[src/rtl/cic_pkg.sv]
// rtl/cic_pkg.sv - shared state type, ratio codes and ratio helpers for the CIC comb sequencer
package cic_pkg;

  typedef enum logic [1:0] {
    IDLE   = 2'd0,
    FLUSH  = 2'd1,
    SETTLE = 2'd2,
    RUN    = 2'd3
  } cic_state_e;

  localparam logic [2:0] OS_OFF = 3'b000;
  localparam logic [2:0] OS_MIN = 3'b001;
  localparam logic [2:0] OS_MAX = 3'b110;

  // Decimation ratio R = 2^code; 8 bits so code 7 cannot wrap to zero.
  function automatic logic [7:0] os_ratio(input logic [2:0] code);
    return 8'd1 << code;
  endfunction

  function automatic logic os_legal(input logic [2:0] code);
    return (code >= OS_MIN) && (code <= OS_MAX);
  endfunction

endpackage

[src/rtl/cic_dec_cnt.sv]
// rtl/cic_dec_cnt.sv - decimation counter producing one registered comb_en per R input samples
module cic_dec_cnt
  import cic_pkg::*;
#(
  parameter int CNTW = 6
) (
  input  logic       clk,
  input  logic       reset_n,
  input  logic       clr,
  input  logic       inc,
  input  logic [2:0] ratio,
  output logic       comb_en
);

  logic [CNTW-1:0] cnt;
  logic [CNTW-1:0] last;

  assign last = CNTW'(os_ratio(ratio) - 8'd1);

  always_ff @(posedge clk or negedge reset_n) begin
    if (!reset_n) begin
      cnt     <= '0;
      comb_en <= 1'b0;
    end else if (clr) begin
      cnt     <= '0;
      comb_en <= 1'b0;
    end else if (inc) begin
      if (cnt == last) begin
        cnt     <= '0;
        comb_en <= 1'b1;
      end else begin
        cnt     <= cnt + CNTW'(1);
        comb_en <= 1'b0;
      end
    end else begin
      comb_en <= 1'b0;
    end
  end

endmodule

[src/rtl/cic_dec_ctrl.sv]
// rtl/cic_dec_ctrl.sv - CIC comb chain sequencer: ratio config, flush/settle and output qualification
module cic_dec_ctrl
  import cic_pkg::*;
#(
  parameter int NSTG      = 3,
  parameter int DM        = 1,
  parameter int FLUSH_CYC = 4,
  parameter int CNTW      = 6
) (
  input  logic       clk,
  input  logic       reset_n,
  input  logic       en,
  input  logic       cfg_req,
  input  logic [2:0] cfg_os_sel,
  output logic       cfg_ack,
  output logic       cfg_err,
  input  logic       in_valid,
  output logic [2:0] os_sel,
  output logic       comb_en,
  output logic       out_valid,
  output logic       busy,
  output logic [1:0] state
);

  localparam int SETTLE_N = NSTG * DM;
  localparam int FW       = (FLUSH_CYC > 1) ? $clog2(FLUSH_CYC) : 1;
  localparam int SW       = $clog2(SETTLE_N + 1);

  cic_state_e      state_q;
  cic_state_e      state_d;
  logic [2:0]      ratio_q;
  logic [FW-1:0]   flush_cnt;
  logic [SW-1:0]   settle_cnt;
  logic            cfg_legal;
  logic            flush_done;
  logic            settle_done;
  logic            in_chain;
  logic            next_chain;
  logic            cnt_clr;

  assign cfg_legal   = cfg_req && os_legal(cfg_os_sel);
  assign flush_done  = (flush_cnt == FW'(FLUSH_CYC - 1));
  assign settle_done = comb_en && (settle_cnt == SW'(SETTLE_N - 1));

  always_ff @(posedge clk or negedge reset_n) begin
    if (!reset_n) begin
      state_q <= IDLE;
    end else begin
      state_q <= state_d;
    end
  end

  // Disable wins over everything, then a legal request restarts the flush.
  always_comb begin
    state_d = state_q;
    if (!en) begin
      state_d = IDLE;
    end else if (cfg_legal) begin
      state_d = FLUSH;
    end else begin
      case (state_q)
        IDLE:    if (ratio_q != OS_OFF) state_d = FLUSH;
        FLUSH:   if (flush_done) state_d = SETTLE;
        SETTLE:  if (settle_done) state_d = RUN;
        RUN:     state_d = RUN;
        default: state_d = IDLE;
      endcase
    end
  end

  always_comb begin
    os_sel = OS_OFF;
    busy   = 1'b0;
    case (state_q)
      FLUSH: begin
        busy = 1'b1;
      end
      SETTLE: begin
        busy   = 1'b1;
        os_sel = ratio_q;
      end
      RUN: begin
        os_sel = ratio_q;
      end
      default: begin
        os_sel = OS_OFF;
      end
    endcase
  end

  assign state = state_q;

  always_ff @(posedge clk or negedge reset_n) begin
    if (!reset_n) begin
      flush_cnt <= '0;
    end else if (state_q == FLUSH && state_d == FLUSH && !cfg_legal) begin
      flush_cnt <= flush_cnt + FW'(1);
    end else begin
      flush_cnt <= '0;
    end
  end

  always_ff @(posedge clk or negedge reset_n) begin
    if (!reset_n) begin
      settle_cnt <= '0;
    end else if (state_q == SETTLE && state_d == SETTLE) begin
      settle_cnt <= settle_cnt + SW'(comb_en);
    end else begin
      settle_cnt <= '0;
    end
  end

  // Clearing on the way out keeps a wrap pending at exit from leaking into FLUSH.
  assign in_chain   = (state_q == SETTLE) || (state_q == RUN);
  assign next_chain = (state_d == SETTLE) || (state_d == RUN);
  assign cnt_clr    = !(in_chain && next_chain);

  cic_dec_cnt #(
    .CNTW (CNTW)
  ) u_cnt (
    .clk     (clk),
    .reset_n (reset_n),
    .clr     (cnt_clr),
    .inc     (in_valid),
    .ratio   (ratio_q),
    .comb_en (comb_en)
  );

  always_ff @(posedge clk or negedge reset_n) begin
    if (!reset_n) begin
      ratio_q   <= OS_OFF;
      cfg_ack   <= 1'b0;
      cfg_err   <= 1'b0;
      out_valid <= 1'b0;
    end else begin
      cfg_ack <= cfg_req;
      if (cfg_req) begin
        cfg_err <= !os_legal(cfg_os_sel);
      end
      if (cfg_legal) begin
        ratio_q <= cfg_os_sel;
      end
      out_valid <= comb_en && (state_q == RUN) && en && !cfg_legal;
    end
  end

  a_comb_in_chain: assert property (@(posedge clk) disable iff (!reset_n)
    comb_en |-> (state_q == SETTLE || state_q == RUN));

  a_os_stable_run: assert property (@(posedge clk) disable iff (!reset_n)
    (state_q == RUN && $past(state_q) == RUN) |-> $stable(os_sel));

  a_valid_from_run: assert property (@(posedge clk) disable iff (!reset_n)
    out_valid |-> $past(state_q == RUN));

endmodule

[config.mk]
export PLATFORM = asap7
export DESIGN_NAME = cic_dec_ctrl
export DESIGN_NICKNAME = d
export VERILOG_FILES = /design/src/rtl/cic_pkg.sv /design/src/rtl/cic_dec_cnt.sv /design/src/rtl/cic_dec_ctrl.sv
export SDC_FILE = /design/constraint.sdc
export NUM_CORES = 1
export LEC_CHECK = 0
export BUFFER_PORTS_ARGS = -buffer_cell BUFx2_ASAP7_75t_R
export CORE_UTILIZATION = 34
export CORNER = BC
export DETAILED_ROUTE_END_ITERATION = 8
export RECOVER_POWER = 100
export REMOVE_ABC_BUFFERS = 1
export SLEW_MARGIN = 25
export SYNTH_ARGS = -nofsm -noshare
export SYNTH_HDL_FRONTEND = slang
export SYNTH_HIERARCHICAL = 1
export SYNTH_MINIMUM_KEEP_SIZE = 0
export SYNTH_SLANG_ARGS = --single-unit
[constraint.sdc]
# times in ps, capacitances in fF
create_clock -name clk -period 453 [get_ports clk]
set_clock_uncertainty 15 [all_clocks]
set_input_delay 67.95 -clock clk [delete_from_list [all_inputs] [get_ports clk]]
set_output_delay 67.95 -clock clk [all_outputs]
set_load 5 [all_outputs]
==> results of run 1 <==
[cell type report]
cell class	instances	area, um^2	share of cell area (%)
multi-input cells	74	7.98	39.4
flip-flops and latches	19	7.20	35.6
well taps	50	1.46	7.20
repair buffers	17	1.24	6.12
inverters	25	1.09	5.40
tie cells	19	0.831	4.10
clock buffers	4	0.452	2.23
[layout by cell type, fill, tap and decap left out, types with 2 or more instances in the layout]
cell type,netlist,final
INVx1,25,25
BUFx2,0,20
DFFASRHQNx1,19,19
TIEHIx1,2,19
AO21x1,10,10
OA21x2,9,9
NOR2x1,8,8
NAND2x1,6,6
AND3x1,4,5
OA211x2,4,4
XNOR2x2,4,4
AND2x2,3,3
NOR3x1,2,2
AND3x2,3,2
AND5x1,2,2
OR4x2,2,2
OR2x2,2,2
OR3x1,2,2
AO32x1,2,2
[power by group through the flow]
stage	Sequential (uW)	Combinational [uW]	Clock, uW
finish	45.6	25.5	44.9
global route	45.8	26.9	47.6
CTS	45.6	25.6	45.8
detailed placement	46.9	25.5	0
global placement	46.9	25.3	0
floorplan	46.5	19.8	0
[cells in the mapped netlist (2+ instances only)]
cell	instances	area, um^2
INVx1	25	1.09
NOR3x1	2	0.321
AND3x2	3	0.306
OR2x2	2	0.175
AO32x1	2	0.233
TIEHIx1	2	0.0875
DFFASRHQNx1	19	7.20
OA211x2	4	0.467
XNOR2x2	4	0.642
OR3x1	2	0.175
OA21x2	9	0.919
AO21x1	10	0.875
AND5x1	2	0.233
NAND2x1	6	0.525
AND3x1	4	0.350
NOR2x1	8	0.700
AND2x2	3	0.262
OR4x2	2	0.233
[stage by stage]
stage	power, uW	cell area, um^2	util, %	hold slack [ps]	cells
final	116	20.3	43.1	17.8	208
after global routing	120	20.3	43.1	16.2	208
after CTS	117	20.3	43.1	17.8	208
after detailed placement	72.5	19.8	42.1	33.3	204
after global placement	72.2	19.8	42.1	33.4	204
after floorplan	66.3	17.1	-	29.3	137
[routing by layer]
layer | global-route usage [%] | share of wire (%)
M2 | 9.71 | 39
M3 | 9.75 | 51
M4 | 1.47 | 6.2
M5 | 1.48 | 3.6
M6 | 0 | 0
M7 | 0 | 0
[sequential cells by signal (all words and copies together) (netlist names)]
signal	cells
cfg_ack	1
cfg_err	1
flush_cnt	2
state	2
out_valid	1
u_cnt/cnt	6
ratio_q	3
u_cnt/comb_en	1
settle_cnt	2
[kinds of logic (layout without fill, tap and decap cells)]
group           after synthesis  count (layout)
compound gates               33              33
xor+xnor                      5               5
buf+inv                      27              46
flops                        19              19
other cells                   2              19
simple gates                 36              36
[worst paths after layout]
| kind | cells after the start | endpoint | slack (ps) |
|---|---|---|---|
| min reg2reg | 1 | ratio_q[0] | 33 |
| max in group asynchronous | 1 | u_cnt/cnt[3] | 384 |
| min in group asynchronous | 1 | ratio_q[2] | 21 |
| max | 10 | u_cnt/cnt[4] | 197 |
| min | 1 | cfg_ack | 18 |
| max reg2reg | 8 | u_cnt/cnt[4] | 209 |
==> flow_summary.yaml, run 1 <==
power_and_ir_drop:
  pwr-share-seq_pct: 39.3
  netSwitchingFraction_pct: 33.0
  ir_drop_v: 0.00131
  power.internal_uw: 77.7
  p_clk_share_pct: 38.7
  power_per_cell_area_nw_per_um2: 5730
  power_frac_comb_pct: 22.0
  power.leakage_uw: 0.00947
  p_sw_uw: 38.3
logic_synthesis:
  netlist_area_um2: 16.6
  syn_inst: 122
  synthAdderAreaFrac_pct: 0
  ys_warn_count: 33
  ys.flop_type: "DFFASRHQNx1"
  synth_seq_area_share_pct: 43.3
  yosys.area_share.simple_pct: 21.2
  synthXorXnorAreaFrac_pct: 4.82
  synth-seq-cells: 19
  synth_compound_area_share_pct: 22.0
  avgSynthCellArea_um2: 0.136
  ys_types: 31
  synthArstFlopShare_pct: 100
  synth_comb_area_leader: "compound AO/OA/AOI/OAI gates"
worst_hold_path:
  hold_path.startpoint: "cfg_req"
  hold_class: "in2reg"
sta:
  tns_ps: 0
  setup_viol: 0
  fin_crit_ps: 256
  worst_pin_slew_ps: 65.9
  maxSlewHeadroom_pct: 79.4
  final.setup.worst_slack_ps: 197
  hold_viol: 0
  fin_crit_sh_pct: 56.5
  rsz0062_at_grt: "false"
  max_freq_mhz: 3910
  drv_slew: 0
clock_tree:
  cts-hold-fix-buffers: 0
  ctsLongestPathBuffers: 2
  cts.sinks: 19
  clock_latency_ps: 35
  tritoncts: "done"
  path_clk_slew_ps: 27
  cts_root_buf: "BUFx2"
  cts_buffers: 3
  post_cts_resized: 0
  cts-htree-levels: 1
  post-cts-setup-buffer-count: 0
setup_path:
  startpoint_type: "input port"
  cp-startpoint: "cfg_os_sel[2]"
  cpMaxStageDelayCell: "AO221x1"
  slowest_delay_ps: 37
  reg2reg_from: "state[1]"
  path_class: "in2reg"
  cp.arrival_ps: 262
  path_cells: "BUFx2 > AND2x4 > AO221x1 > AND3x1 > INVx1 > INVx1 > AND2x2 > OA31x2 > AND3x1 > AO21x1"
  cp_top_family: "simple AND/OR/NAND/NOR gates"
  crit_fanout: 9
  critPathCaptureType: "flip-flop"
  cp_num_buf_inv: 3
  required_ps: 459
global_routing:
  grt_pass1_vias: 1126
  gr-total-overflow: 0
  gr-usage-all-layers_pct: 4.63
  grt_max_degree: 20
  grt_pass1_wl_um: 473
finish:
  area_delta_synth_final_pct: 21.7
  drive_above_1_share_pct: 32.9
  fillers: 236
  final_nets: 167
  n_antenna_cell: 0
drt:
  wirelength_m2_um: 106
  ant_nets: 0
  dr.first_iter.drc_count: 8
  wirelength_um: 275
  routed_via_density: 5.60
  firstDrtPassIters: 2
  via_count: 1165
  remaining_drc_errors: 0
  dr_wl_m3_um: 140
  wire_per_inst_um: 1.32
  m4_length_um: 17
run_status:
  status: "finished clean"
die:
  start_util_pct: 35.4
  core.rowCount: 25
  die-area_um2: 80.9
  die_x_um: 8.99
  die_h_um: 8.99
  core_area_um2: 47.0
  pin_count: 18
job:
  drv_cap: 0
placement:
  port_buffers: 17
  gp_congestion: 0.517
  dp_hpwl_um: 218
  dp_slack_ps: 164
(Power assumes the default switching activity.)
==> inputs of run 2 (changes only) <==
Settings changed: ABC_AREA set to 1.
Clock period 453 ps to 230 ps, I/O delays scaled along.
==> run 2 against run 1 <==
Net effect:
- first-iteration DRC count increased to 4.0 times the previous value
- total power increased by 88%
- flip-flop and latch count unchanged
- via count increased by 6.6%
- critical path depth decreased by 4
- non-clock buffer count increased by 7
- register-to-register slack got worse by 200 ps
- sequential share of layout area decreased by 4.9 points
- count of clock-buffer cells in the layout unchanged
==> flow_summary.yaml, run 2 <==
power_and_ir_drop:
  finalPower_uw: 219
  power_per_cell_area_nw_per_um2: 9310
  ir_drop_v: 0.00218
  power.leakage_uw: 0.0109
finish:
  n_antenna_cell: 0
  regMostFlops: "u_cnt/cnt"
  mostFrequentLayoutCell: "INVx1"
  top_regs: "u_cnt/cnt: 6 flops, ratio_q: 3 flops"
  final_nets: 201
  drive_above_1_share_pct: 21.9
  layout.cells.non_filler: 248
  utilization_pct: 40.8
  area_delta_synth_final_pct: 17.8
  fillers: 314
  largest_reg_flops: 6
  most-common-layout-cells: "INVx1, BUFx2, NAND2x1"
global_routing:
  grt_max_degree: 20
  gr-total-overflow: 0
  grt_pass1_vias: 1264
  grt_pass1_wl_um: 543
  gr-usage-all-layers_pct: 4.67
setup_path:
  crit_fanout: 8
  critPathCaptureType: "flip-flop"
  cpMaxStageDelayCell: "DFFASRHQNx1"
  path_class: "reg2reg"
  startpoint_type: "flip-flop"
  slowest_delay_ps: 52
  cp.arrival_ps: 226
  required_ps: 237
  path_cells: "INVx1 > NOR2x1 > XOR2x2 > OAI21x1 > NOR3x1 > AND2x4"
drt:
  wirelength_um: 311
  dr.first_iter.drc_count: 32
  wirelength_m2_um: 133
  dr_wl_m3_um: 143
  remaining_drc_errors: 0
  routed_via_density: 5.01
  ant_nets: 0
  via_count: 1242
  wire_per_inst_um: 1.25
  firstDrtPassIters: 2
  m4_length_um: 23
die:
  core_area_um2: 57.6
  core.rowCount: 28
  start_util_pct: 34.6
  die_h_um: 9.66
  die-area_um2: 93.2
  pin_count: 18
  die_x_um: 9.66
placement:
  port_buffers: 17
  dp_slack_ps: 23.3
  gp_congestion: 0.523
  dp_hpwl_um: 248
  placedCellCount: 241
clock_tree:
  ctsLongestPathBuffers: 2
  cts.sinks: 19
  post_cts_resized: 0
  path_clk_slew_ps: 25
  cts_root_buf: "BUFx2"
  cts_buffers: 3
  clock_latency_ps: 34
  tritoncts: "done"
  cts-htree-levels: 1
sta:
  rsz0062_at_grt: "false"
  fin_crit_sh_pct: 95.0
  worst_pin_slew_ps: 64.0
  setup_viol: 0
  max_freq_mhz: 4570
  final.setup.worst_slack_ps: 11.4
  drv_slew: 0
  tns_ps: 0
  maxSlewHeadroom_pct: 80.0
  hold_viol: 0
  fin_crit_ps: 219
logic_synthesis:
  ys.flop_type: "DFFASRHQNx1"
  yosys-top-cells-area: "DFFASRHQNx1, NAND2x1, NOR2x1, OAI21x1, INVx1"
  ys_warn_count: 33
  synthArstFlopShare_pct: 100
  post-synth-top-area-cell: "DFFASRHQNx1"
  yosysMostFrequentCell: "INVx1"
  synth_seq_area_share_pct: 36.1
  syn_inst: 151
  avgSynthCellArea_um2: 0.132
  synth_top_area_share_pct: 36.1
  synth-seq-cells: 19
  synth_common_cells: "INVx1, NAND2x1, NOR2x1"
  netlist_area_um2: 19.9
  ys_types: 27
job:
  drv_cap: 0
worst_hold_path:
  hold_class: "in2async"
run_status:
  status: "finished clean"
==> run 2: cell count changes after synthesis, sizes merged, moves of 4 or more <==
| cell | change |
|---|---|
| AND3 | -4 |
| AOI21 | +7 |
| INV | +4 |
| NAND2 | +20 |
| NOR2 | +13 |
| OA21 | -8 |
| OA211 | -4 |
| OAI21 | +12 |
| XOR2 | +4 |
==> run 2: metal layers <==
metal	up-vias	share of wire [%]	track usage [%]
M7	-	0	0
M6	0	0	0
M5	0	3.5	1.94
M4	10	7.4	1.45
M3	45	46	8.76
M2	666	43	10.7
M1	521	-	-
==> run 2: cell type report <==
class / instances / area, um^2 / share of cell area (%)
Tap cell: 56 / 1.63 / 6.96
Inverter: 29 / 1.40 / 5.96
Multi-Input combinational cell: 97 / 10.3 / 44.0
Sequential cell: 19 / 7.20 / 30.7
Clock buffer: 4 / 0.292 / 1.24
Tie cell: 19 / 0.831 / 3.54
Timing Repair Buffer: 24 / 1.78 / 7.58
==> run 2: path summary, 6_finish.rpt <==
path,from,to,slack (ps),cells past startpoint
min,reset_n,u_cnt/cnt[3],2,2
min reg2reg,cfg_err,cfg_err,36,2
max in group asynchronous,reset_n,state[1],184,2
max reg2reg,ratio_q[2],u_cnt/comb_en,11,6
min in group clk,en,state[0],6,3
max,ratio_q[2],u_cnt/comb_en,11,6
==> run 2: worst max-delay path: cells and delay by family, from the launching register on <==
family | cells | cell delay [ps]
buffers and inverters | 1 | 35
xor gates and xnor gates | 1 | 27
and+or+nand+nor | 3 | 65
AOI/OAI and AO/OA | 1 | 9
DFF | 1 | 52
==> run 2: timing repair <==
action | 4_1_cts | 5_1_grt
hold buffers | 3 | 0
endpoints found under the hold margin | 20 | 0
setup buffers | 0 | 0
setup endpoints to repair | 0 | 0
==> run 2: power breakdown <==
part / leakage (uW) / switching [uW] / internal (uW) / total, uW
Combinational: 0.00873 / 43.4 / 24.3 / 67.6
Clock: 0.000174 / 39.4 / 23.3 / 62.7
Sequential: 0.00200 / 5.41 / 82.8 / 88.2
==> run 2: kinds of logic (layout without fill, tap and decap cells) <==
| kind of cell | after synthesis | in the layout | share of synthesized area, % |
|---|---|---|---|
| xor gates and xnor gates | 6 | 6 | 4.90 |
| DFF | 19 | 19 | 36.1 |
| and+or+nand+nor | 60 | 60 | 30.7 |
| other | 2 | 19 | 0.439 |
| buffers and inverters | 33 | 57 | 10.5 |
| AOI/OAI and AO/OA | 31 | 31 | 17.3 |
==> run 2: through the flow <==
| stage | hold slack, ps | area, um^2 |
|---|---|---|
| final | 1.73 | 23.5 |
| after global routing | 0.730 | 23.5 |
| after CTS | 1.35 | 23.7 |
| after detailed placement | 23.9 | 23.2 |
| after global placement | 23.7 | 23.2 |
| after floorplan | 2.60 | 20.0 |
==> inputs of run 3 (changes only) <==
Settings changed: CORE_UTILIZATION 34 to 52, PLACE_DENSITY set to 0.77, TNS_END_PERCENT set to 5.
==> run 3 against run 2 <==
Net effect:
- the flow now finishes with violations (negative hold slack)
- wire length down 2.9%
- setup slack better by 3.0 ps
- largest power group unchanged
- critical path depth down 1
- total power up 13%
- highest routed layer unchanged
- largest cell class unchanged
- count of clock-buffer cells in the layout unchanged
- combinational power up 4.1%
==> flow_summary.yaml, run 3 (synthesized netlist as in run 2, its figures left out) <==
setup_path:
  cpMaxStageDelayCell: "DFFASRHQNx1"
  cp_top_family: "buffers and inverters"
  path_cells: "BUFx2 > INVx8 > NAND2x1 > NAND2x1 > BUFx2"
  path_class: "reg2out"
  startpoint_type: "flip-flop"
  cp.arrival_ps: 166
  crit_fanout: 6
  required_ps: 181
  slowest_delay_ps: 48
  critPathCaptureType: "output port"
  cp_num_buf_inv: 3
sta:
  rsz0062_at_grt: "false"
  worst_pin_slew_ps: 66.5
  setup_viol: 0
  maxSlewHeadroom_pct: 79.2
  max_freq_mhz: 4640
  drv_slew: 0
  holdWs_ps: -0.0181
  tns_ps: 0
  fin_crit_ps: 216
  fin_crit_sh_pct: 93.7
  hold_viol: 1
drt:
  wirelength_m2_um: 113
  m4_length_um: 20
  remaining_drc_errors: 0
  via_count: 1282
  ant_nets: 0
  wirelength_um: 302
  routed_via_density: 5.43
  wire_per_inst_um: 1.28
  dr.first_iter.drc_count: 34
  firstDrtPassIters: 2
  dr_wl_m3_um: 160
clock_tree:
  tritoncts: "done"
  post_cts_resized: 0
  clock_latency_ps: 34
  cts_buffers: 3
  ctsLongestPathBuffers: 2
  cts.sinks: 19
  cts-htree-levels: 1
  path_clk_slew_ps: 26
  post-cts-setup-buffer-count: 0
  cts_root_buf: "BUFx2"
finish:
  largest_reg_flops: 6
  top_regs: "u_cnt/cnt: 6 flops, ratio_q: 3 flops"
  regMostFlops: "u_cnt/cnt"
  drive_above_1_share_pct: 22.9
  fillers: 204
  mostFrequentLayoutCell: "INVx1"
  most-common-layout-cells: "INVx1, BUFx2, NAND2x1"
  n_antenna_cell: 0
  utilization_pct: 64.0
  multi_input_area_um2: 10.5
  final_nets: 201
  area_delta_synth_final_pct: 17.5
  ff_latch_area_um2: 7.20
placement:
  port_buffers: 17
  gp_congestion: 0.498
  dp_hpwl_um: 252
power_and_ir_drop:
  power_per_cell_area_nw_per_um2: 10500
  power.leakage_uw: 0.0111
  ir_drop_v: 0.00395
worst_hold_path:
  hold_class: "in2async"
job:
  drv_cap: 0
global_routing:
  grt_pass1_wl_um: 558
  grt_max_degree: 20
  grt_pass1_vias: 1304
  gr-usage-all-layers_pct: 6.32
  gr-total-overflow: 0
die:
  die-area_um2: 67.1
  die_x_um: 8.19
  pin_count: 18
  die_h_um: 8.19
  core.rowCount: 22
  core_area_um2: 36.6
  start_util_pct: 54.5
run_status:
  violations: "negative hold slack"
  status: "complete, but fails checks"
run 3: stage by stage:
stage	cells	power [uW]	instance area (um^2)	setup WS (ps)	hold slack, ps
after global placement	229	160	22.8	22.9	23.5
after detailed placement	229	161	22.8	19.5	23.9
after CTS	236	248	23.5	13.3	1.36
final	236	247	23.4	14.4	-0.0181
after floorplan	164	145	20.0	15.4	2.60
after global routing	236	255	23.4	8.17	0.749
run 3: final cells by class:
cell class	instances	area share, %
tap	44	5.48
timing repair buffer	24	7.53
tie	19	3.55
multi-input combinational	97	44.8
sequential	19	30.8
inverter	29	5.98
clock buffer	4	1.93
run 3: worst paths after layout:
kind,startpoint,slack (ps),cells past startpoint,end
max,state[1],14,5,busy
min,reset_n,-0.02,2,u_cnt/cnt[5]
max reg2reg,ratio_q[2],16,8,u_cnt/cnt[4]
min reg2reg,cfg_err,35,2,cfg_err
max in group asynchronous,reset_n,185,2,state[1]
min in group clk,en,6,3,state[0]
run 3: repair_timing:
action                     CTS  global route
setup endpoints to repair    0             0
hold endpoints to repair    20             0
hold buffers                 3             0
run 3: power by group:
part	switching [uW]	internal (uW)
registers	5.42	82.8
clock network	41.1	47.2
logic	45.4	25.0
total	91.9	155
run 3: worst register-to-register path, delay by kind of cell, from the launching register on:
family	cells	stage delay, ps
AO/OA/AOI/OAI	2	30
flip-flops	1	53
buffers and inverters	3	63
AND/OR/NAND/NOR	3	41
run 3: layer usage:
metal | vias up | global-route usage [%] | share of wire, %
M7 | - | 0 | 0
M1 | 520 | - | -
M6 | 0 | 0 | 0
M3 | 50 | 13.8 | 53
M4 | 10 | 1.90 | 6.6
M2 | 702 | 13.4 | 37
M5 | 0 | 1.48 | 2.3
